`src/rtl/jam_detect_ctrl.sv`:
```
// Per-lane queue counting with hysteresis jam flags, plus the enable/start/rotation
// strobe sequencer for the jam operation unit. Optional jam_event_cnt via JAM_STATS_EN.
module jam_detect_ctrl #(
  parameter int unsigned CNT_W    = 8,
  parameter int unsigned JAM_TH   = 20,
  parameter int unsigned CLEAR_TH = 10,
  parameter int unsigned SLOT_CYC = 1000
) (
  input  logic        clk,
  input  logic        rst,
  input  logic        car_in_0,
  input  logic        car_in_1,
  input  logic        car_in_2,
  input  logic        car_in_3,
  input  logic        car_out_0,
  input  logic        car_out_1,
  input  logic        car_out_2,
  input  logic        car_out_3,
  output logic        traffic_jam_0,
  output logic        traffic_jam_1,
  output logic        traffic_jam_2,
  output logic        traffic_jam_3,
  output logic        jam_op_en,
  output logic        jam_start,
`ifdef JAM_STATS_EN
  output logic        jam_rotation,
  output logic [15:0] jam_event_cnt
`else
  output logic        jam_rotation
`endif
);

  localparam int unsigned N_LANE = 4;
  localparam int unsigned TMR_W  = $clog2(SLOT_CYC);

  localparam logic [CNT_W-1:0] CNT_MAX    = '1;
  localparam logic [CNT_W-1:0] JAM_LVL    = CNT_W'(JAM_TH);
  localparam logic [CNT_W-1:0] CLEAR_LVL  = CNT_W'(CLEAR_TH);
  localparam logic [TMR_W-1:0] TMR_RELOAD = TMR_W'(SLOT_CYC - 1);

  typedef enum logic [1:0] {
    ST_IDLE  = 2'd0,
    ST_START = 2'd1,
    ST_HOLD  = 2'd2
  } state_t;

  logic [N_LANE-1:0] w_in;
  logic [N_LANE-1:0] w_out;
  logic [CNT_W-1:0]  r_cnt [N_LANE];
  logic [N_LANE-1:0] r_flag;

  state_t            r_state;
  state_t            w_state_nxt;
  logic [TMR_W-1:0]  r_tmr;
  logic [TMR_W-1:0]  w_tmr_nxt;
  logic              r_op_en;
  logic              r_start;
  logic              r_rot;
  logic              w_op_en_nxt;
  logic              w_start_nxt;
  logic              w_rot_nxt;

  assign w_in  = {car_in_3, car_in_2, car_in_1, car_in_0};
  assign w_out = {car_out_3, car_out_2, car_out_1, car_out_0};

  // Saturating queue counters; flags compare the registered count, so they trail by a cycle
  always_ff @(posedge clk) begin
    if (rst) begin
      for (int i = 0; i < N_LANE; i++) r_cnt[i] <= '0;
      r_flag <= '0;
    end else begin
      for (int i = 0; i < N_LANE; i++) begin
        if (w_in[i] && !w_out[i] && (r_cnt[i] != CNT_MAX))
          r_cnt[i] <= r_cnt[i] + 1'b1;
        else if (w_out[i] && !w_in[i] && (r_cnt[i] != '0))
          r_cnt[i] <= r_cnt[i] - 1'b1;

        if (r_cnt[i] >= JAM_LVL)
          r_flag[i] <= 1'b1;
        else if (r_cnt[i] <= CLEAR_LVL)
          r_flag[i] <= 1'b0;
      end
    end
  end

  // Sequencer state and output registers
  always_ff @(posedge clk) begin
    if (rst) begin
      r_state <= ST_IDLE;
      r_tmr   <= '0;
      r_op_en <= 1'b0;
      r_start <= 1'b0;
      r_rot   <= 1'b0;
    end else begin
      r_state <= w_state_nxt;
      r_tmr   <= w_tmr_nxt;
      r_op_en <= w_op_en_nxt;
      r_start <= w_start_nxt;
      r_rot   <= w_rot_nxt;
    end
  end

  // Timer loads on START entry so the first rotation lands SLOT_CYC cycles after jam_start
  always_comb begin
    w_state_nxt = r_state;
    w_tmr_nxt   = r_tmr;
    w_op_en_nxt = 1'b0;
    w_start_nxt = 1'b0;
    w_rot_nxt   = 1'b0;
    case (r_state)
      ST_IDLE: begin
        if (|r_flag) begin
          w_state_nxt = ST_START;
          w_tmr_nxt   = TMR_RELOAD;
          w_op_en_nxt = 1'b1;
          w_start_nxt = 1'b1;
        end
      end
      ST_START: begin
        w_state_nxt = ST_HOLD;
        w_tmr_nxt   = r_tmr - 1'b1;
        w_op_en_nxt = 1'b1;
      end
      ST_HOLD: begin
        if (~|r_flag) begin
          w_state_nxt = ST_IDLE;
          w_tmr_nxt   = '0;
        end else if (r_tmr == '0) begin
          w_tmr_nxt   = TMR_RELOAD;
          w_op_en_nxt = 1'b1;
          w_rot_nxt   = 1'b1;
        end else begin
          w_tmr_nxt   = r_tmr - 1'b1;
          w_op_en_nxt = 1'b1;
        end
      end
      default: begin
        w_state_nxt = ST_IDLE;
        w_tmr_nxt   = '0;
      end
    endcase
  end

`ifdef JAM_STATS_EN
  logic [15:0] r_evt_cnt;
  logic        w_evt_inc;

  assign w_evt_inc = (r_state == ST_IDLE) && (w_state_nxt == ST_START);

  always_ff @(posedge clk) begin
    if (rst)
      r_evt_cnt <= '0;
    else if (w_evt_inc && (r_evt_cnt != 16'hFFFF))
      r_evt_cnt <= r_evt_cnt + 16'd1;
  end

  assign jam_event_cnt = r_evt_cnt;
`endif

  assign traffic_jam_0 = r_flag[0];
  assign traffic_jam_1 = r_flag[1];
  assign traffic_jam_2 = r_flag[2];
  assign traffic_jam_3 = r_flag[3];
  assign jam_op_en     = r_op_en;
  assign jam_start     = r_start;
  assign jam_rotation  = r_rot;

endmodule
```
`config.mk`:
```
export PLATFORM = ihp-sg13g2
export DESIGN_NAME = jam_detect_ctrl
export DESIGN_NICKNAME = d
export VERILOG_FILES = /design/src/rtl/jam_detect_ctrl.sv
export SDC_FILE = /design/constraint.sdc
export NUM_CORES = 1
export LEC_CHECK = 0
export BUFFER_PORTS_ARGS = -buffer_cell sg13g2_buf_2
export CAP_MARGIN = 40
export CORE_ASPECT_RATIO = 1.25
export CORE_MARGIN = 25
export CORE_UTILIZATION = 45
export CTS_CLUSTER_SIZE = 5
export DETAILED_ROUTE_END_ITERATION = 16
export PLACE_DENSITY_LB_ADDON = 0.12
export RECOVER_POWER = 25
export SYNTH_ARGS = -nofsm -noshare
export SYNTH_HDL_FRONTEND = slang
export SYNTH_SLANG_ARGS = --single-unit
```
`constraint.sdc`:
```
create_clock -name clk -period 2.7 [get_ports clk]
set_clock_uncertainty 0.05 [all_clocks]
set_input_delay 0.27 -clock clk [delete_from_list [all_inputs] [get_ports clk]]
set_output_delay 0.27 -clock clk [all_outputs]
set_load 0.01 [all_outputs]
```
==> results of run 1 <==
## cell usage after synthesis, types with 2 or more instances
library cell,instances,area [sq um]
sg13g2_dfrbpq_1,51,2500
sg13g2_a21o_1,20,254
sg13g2_or3_1,4,50.8
sg13g2_buf_4,7,102
sg13g2_nor3_1,25,227
sg13g2_mux2_1,21,381
sg13g2_mux2_2,3,59.9
sg13g2_nand4_1,11,120
sg13g2_or2_1,9,81.6
sg13g2_o21ai_1,39,354
sg13g2_inv_1,17,92.5
sg13g2_nand2b_1,10,90.7
sg13g2_nor2b_1,19,172
sg13g2_buf_16,2,90.7
sg13g2_nand3_1,22,200
sg13g2_and2_1,15,136
sg13g2_a22oi_1,18,195
sg13g2_nand3b_1,6,76.2
sg13g2_buf_8,13,307
sg13g2_and4_1,2,29.0
sg13g2_buf_2,12,109
sg13g2_xnor2_1,2,29.0
sg13g2_nor2_1,42,305
sg13g2_buf_1,13,94.3
sg13g2_nor4_2,4,87.1
sg13g2_nand2_1,26,189
sg13g2_or4_1,6,87.1
sg13g2_nor4_1,8,87.1
sg13g2_a221oi_1,5,72.6
sg13g2_a21oi_1,37,336
## kinds of logic (layout without fill, tap and decap cells)
logic type,count (synthesis),after routing,synth area share
and+or+nand+nor,215,215,0.288
AOI/OAI and AO/OA,119,119,0.173
buffers and inverters,64,76,0.113
DFF,51,51,0.356
muxes,24,24,0.0628
xor gates and xnor gates,3,3,0.00621
other,1,51,0.00103
## sequential cells by signal, indices dropped and copies added (netlist names)
signal / cells
jam_start: 1
r_flag: 4
jam_op_en: 1
r_tmr: 10
jam_rotation: 1
r_state: 2
r_cnt: 32
## per-stage QoR
step,utilization,power [mW]
floorplan,-,1.75
global placement,0.466,1.81
detailed placement,0.466,1.82
CTS,0.477,2.13
global route,0.476,2.24
finish,0.476,2.11
## final timing paths
check / end / slack (ns)
worst max-delay path: r_cnt[2][4] / 1.01
worst min-delay path: jam_rotation / 0.28
worst min register to register: jam_rotation / 0.28
worst max register to register: r_cnt[2][4] / 1.01
## final cells by class
type / count / area, sq um
Sequential cell: 51 / 2500
Clock inverter: 5 / 27.2
Inverter: 17 / 92.5
Multi-Input combinational cell: 361 / 3720
Timing Repair Buffer: 45 / 343
Fill cell: 940 / 7910
Tie cell: 51 / 370
Clock buffer: 9 / 131
## per-layer routing
metal | global-route usage | vias up
Metal1 | - | 1798
Metal5 | 0 | -
Metal3 | 0.0746 | 104
Metal4 | 0.00132 | 0
Metal2 | 0.140 | 1500
## worst register-to-register path, stage delays in order (launching register included)
cell,delay [ns]
sg13g2_dfrbpq_1,0.26
sg13g2_and4_2,0.23
sg13g2_nand4_1,0.20
sg13g2_a22oi_1,0.28
sg13g2_buf_1,0.23
sg13g2_mux2_2,0.22
sg13g2_a21o_1,0.11
## report_power, final
group | switching (mW) | internal (mW)
Combinational | 0.313 | 0.224
Clock | 0.175 | 0.129
Sequential | 0.0836 | 1.19
==> impl_metrics.toml, run 1 <==
[min_path]
hold_path_depth = 1
holdCritPathClass = "reg -> reg"
min-delay-start = "r_tmr[9]"

[routing]
metal4_wirelength_microns = 528
route.detailed.vias_per_inst = 6.31
routed_via_count = 3402
routed-wl-metal3_microns = 4730
routedLengthmetal2_microns = 5970
remaining_drc_errors = 0
drtIter0Drc = 349
final_routed_wirelength_across_all_metal_layers_microns = 11200
wire_per_inst_microns = 20.8
antenna_violating_nets_post_route = 0
drt_first_pass_iters = 4
route.top_layer_used = "Metal4"

[finish]
post_route_cells_drive_above_1_share = 0.0557
layout.nets = 546
area_growth_syn_to_layout_pct = 2.30
instances_no_fill = 539
finish.instance_area_sq_mm = 0.00718
num_antenna_cells = 0
commonest_non_fill_non_tap_cells_in_the_layout = "51 x sg13g2_dfrbpq_1, 51 x sg13g2_tiehi, 42 x sg13g2_nor2_1"

[floorplan]
tap-cell-count = 0
dieArea_sq_mm = 0.0307
num_rows = 36
floorplan.initialDensity = 0.465
die_height_microns = 190
pin_count = 17
core-area_sq_mm = 0.0151
fp.dieW_microns = 162

[run_status]
outcome = "finished, final reports clean"

[clocking]
cts_made_buffers = 9
root_buffer = "sg13g2_buf_4"
cts_hold_buffers = 0
ctsResizeCount = 0
worst_setup_hold_path_clk_slew_ns = 0.05
clock_path_buffers = 2
cts_tree = "built"
worst_skew_pair.late_latency_ns = 0.24
post-cts-setup-buffer-count = 0
h_tree_levels = 3
clock_sinks = 51

[timing]
achievable_frequency_mhz = 591
timing.setup.tns_ns = 0
final-hold-violation-count = 0
report.final.setup_viol = 0
drv_slew = 0
period_minus_slack_ns = 1.69
fanout_violations = 0
max_slew_margin = 0.874
timing.final.crit_share = 0.626
timing_worst_slew_pin_value_ns = 0.317
final.hold.worst_slack_ns = 0.280
post-route-worst-setup-slack_ns = 1.01
setup_repair_after_global_routing_missed_its_margin = "false"

[critical_path]
critical_path.cell_chain = "and4_2 > nand4_1 > a22oi_1 > buf_1 > mux2_2 > a21o_1"
ff2ff_path_depth = 6
cp_slowest_stage_delay_ns = 0.28
crit_arrival_ns = 1.77
cpLargestDelayFamily = "simple AND/OR/NAND/NOR gates"
worst-path-max-fanout = 8
cp_num_cells = 6
critPathLaunchType = "flop"
cpMaxStageDelayCell = "sg13g2_a22oi_1"
timing.critical_path.required_ns = 2.78
critPathCaptureType = "flop"
worstPathBufferInverterCount = 1
worst_r2r_startpoint = "r_cnt[2][1]"
setup.worst_path.start = "r_cnt[2][1]"
setup.worst_path.class = "reg -> reg"

[pwr]
ir_worst_vdd_v = 0.00291
power_density_mw_per_mm2 = 294
power.leakage_nw = 514

[logic_synthesis]
synthesis.area_sq_mm = 0.00702
syn_avg_cell_area_sq_um = 14.7
post_synth_num_cell_types = 38
yosysWarningCount = 1
top_reg_cell_synth = "sg13g2_dfrbpq_1"
synth-seq-area-share = 0.356
synth-seq-cells = 51
netlist_instances = 477

[grt]
maximum_number_of_pins_on_one_net_before_global_route_repair = 9
overflow = 0
grt_pass1_wl_microns = 19100
gr-usage-all-layers = 0.0520
first_global_vias = 3280
grt_antenna_before_repair = 0

[placement]
post-dp-hpwl_microns = 8710
place.port_buffers = 16
pre_cts_ws_ns = 1.02
place.detailed.instances = 525
postPlaceCellArea_sq_mm = 0.00703
place.gp.congestion = 0.473

[job]
max-cap-violations = 0
(Power assumes the default switching activity.)
==> run 2: changes to the inputs <==
clock period = 1.6 ns   (was 2.7 ns; I/O delays follow)
==> run 2 against run 1 <==
Compared with the run above: sequential share of layout area decreased by 0.47 points; fmax rose by 14%; die area unchanged; largest power group unchanged; cell area is 1.4% higher; highest routed layer unchanged; utilization rose by 0.65 points.
==> impl_metrics.toml, run 2 (synthesized netlist as in run 1, its figures left out) <==
[pwr]
ir_worst_vdd_v = 0.00469
power.leakage_nw = 508
power_density_mw_per_mm2 = 492
power.sequential.fraction = 0.599
power.switching_mw = 0.975
internal_cell_power_mw = 2.61
pwr-share-clk = 0.145
combinational_share_of_power = 0.256
power.switching_fraction = 0.272

[placement]
place.port_buffers = 16
place.gp.congestion = 0.473
place.detailed.instances = 537
post-dp-hpwl_microns = 8760
pre_cts_ws_ns = 0.127
postPlaceCellArea_sq_mm = 0.00713

[job]
max-cap-violations = 0

[clocking]
clock_sinks = 51
worst_skew_pair.late_latency_ns = 0.24
ctsResizeCount = 0
post-cts-setup-buffer-count = 0
cts_tree = "built"
root_buffer = "sg13g2_buf_4"
worst_setup_hold_path_clk_slew_ns = 0.06
cts_made_buffers = 9
clock_path_buffers = 2
cts_hold_buffers = 0
h_tree_levels = 3

[timing]
drv_slew = 0
max_slew_margin = 0.853
timing.setup.tns_ns = 0
final-hold-violation-count = 0
timing_worst_slew_pin_value_ns = 0.368
setup_repair_after_global_routing_missed_its_margin = "false"
fanout_violations = 0
post-route-worst-setup-slack_ns = 0.118
timing.final.crit_share = 0.926
achievable_frequency_mhz = 675
report.final.setup_viol = 0
period_minus_slack_ns = 1.48

[grt]
busiest_layer = "Metal2"
overflow = 0
grtUsagemetal4 = 0.00103
first_global_vias = 3195
gr-usage-all-layers = 0.0527
gr_metal2_demand_resource = 0.147
grt_antenna_before_repair = 0
grt_pass1_wl_microns = 19200
global_route.usage.metal3 = 0.0714
maximum_number_of_pins_on_one_net_before_global_route_repair = 9

[critical_path]
setup.worst_path.class = "reg -> reg"
critPathLaunchType = "flop"
critPathCaptureType = "flop"
crit_arrival_ns = 1.56
cpMaxStageDelayCell = "sg13g2_dfrbpq_1"
worst-path-max-fanout = 8
cp_slowest_stage_delay_ns = 0.26
critical_path.cell_chain = "and4_2 > nand4_1 > a22oi_1 > buf_2 > mux2_2 > a21o_1"
timing.critical_path.required_ns = 1.67

[finish]
max_flop_register = "r_cnt"
layout.nets = 559
finish.instance_area_sq_mm = 0.00728
area_growth_syn_to_layout_pct = 3.70
post_route_cells_drive_above_1_share = 0.0580
num_antenna_cells = 0
postLayoutCoreUtil = 0.482
commonest_non_fill_non_tap_cells_in_the_layout = "51 x sg13g2_dfrbpq_1, 51 x sg13g2_tiehi, 47 x sg13g2_buf_1"
largest_reg_flops = 32
instances_no_fill = 552
largestRegisters = "r_cnt x32, r_tmr x10, r_flag x4"

[floorplan]
die_height_microns = 190
core-area_sq_mm = 0.0151
fp.dieW_microns = 162
pin_count = 17
dieArea_sq_mm = 0.0307
num_rows = 36
tap-cell-count = 0
floorplan.initialDensity = 0.465

[routing]
drt_first_pass_iters = 4
wire_per_inst_microns = 21.1
remaining_drc_errors = 0
final_routed_wirelength_across_all_metal_layers_microns = 11700
drtIter0Drc = 260
routed_via_count = 3393
antenna_violating_nets_post_route = 0
route.detailed.vias_per_inst = 6.15

[min_path]
holdCritPathClass = "in -> reg"

[run_status]
outcome = "finished, final reports clean"
[run 2: power by group through the flow]
stage / clock (mW) / combinational, mW / sequential (mW)
after floorplan: 0 / 0.855 / 2.11
after global placement: 0 / 0.898 / 2.17
after detailed placement: 0 / 0.906 / 2.18
after CTS: 0.550 / 0.916 / 2.15
after global routing: 0.603 / 1.03 / 2.17
final: 0.518 / 0.918 / 2.15
[run 2: metal layers]
metal	routed length (microns)	vias to the layer above
Metal1	-	1822
Metal2	6720	1506
Metal3	4640	65
Metal4	304	0
Metal5	0	-
[run 2: critical path, delay by kind of cell (launching register included)]
kind / cells / cell delay [ns]
compound gates: 2 / 0.29
buf+inv: 1 / 0.17
flops: 1 / 0.26
mux: 1 / 0.20
simple gates: 2 / 0.41
[run 2: per-stage QoR]
stage               hold slack (ns)  power, mW
floorplan                     0.234       2.96
global placement              0.256       3.07
detailed placement            0.265       3.08
CTS                           0.173       3.61
global route                  0.181       3.81
finish                        0.193       3.58
[run 2: final timing paths]
| kind | from | to | slack, ns | depth (start not counted) |
|---|---|---|---|---|
| setup / recovery | r_cnt[2][3] | r_cnt[2][3] | 0.12 | 6 |
| hold / removal | rst | r_cnt[2][1] | 0.19 | 3 |
| setup reg to reg | r_cnt[2][3] | r_cnt[2][3] | 0.12 | 6 |
| hold reg to reg | r_tmr[1] | r_tmr[1] | 0.28 | 2 |
[run 2: cell type report]
cell class / count / area (sq um)
fillers: 937 / 7810
multi-input cells: 361 / 3720
flip-flops and latches: 51 / 2500
repair buffers: 58 / 441
tie cells: 51 / 370
clock buffers: 9 / 131
inverters: 17 / 92.5
clock inverters: 5 / 27.2
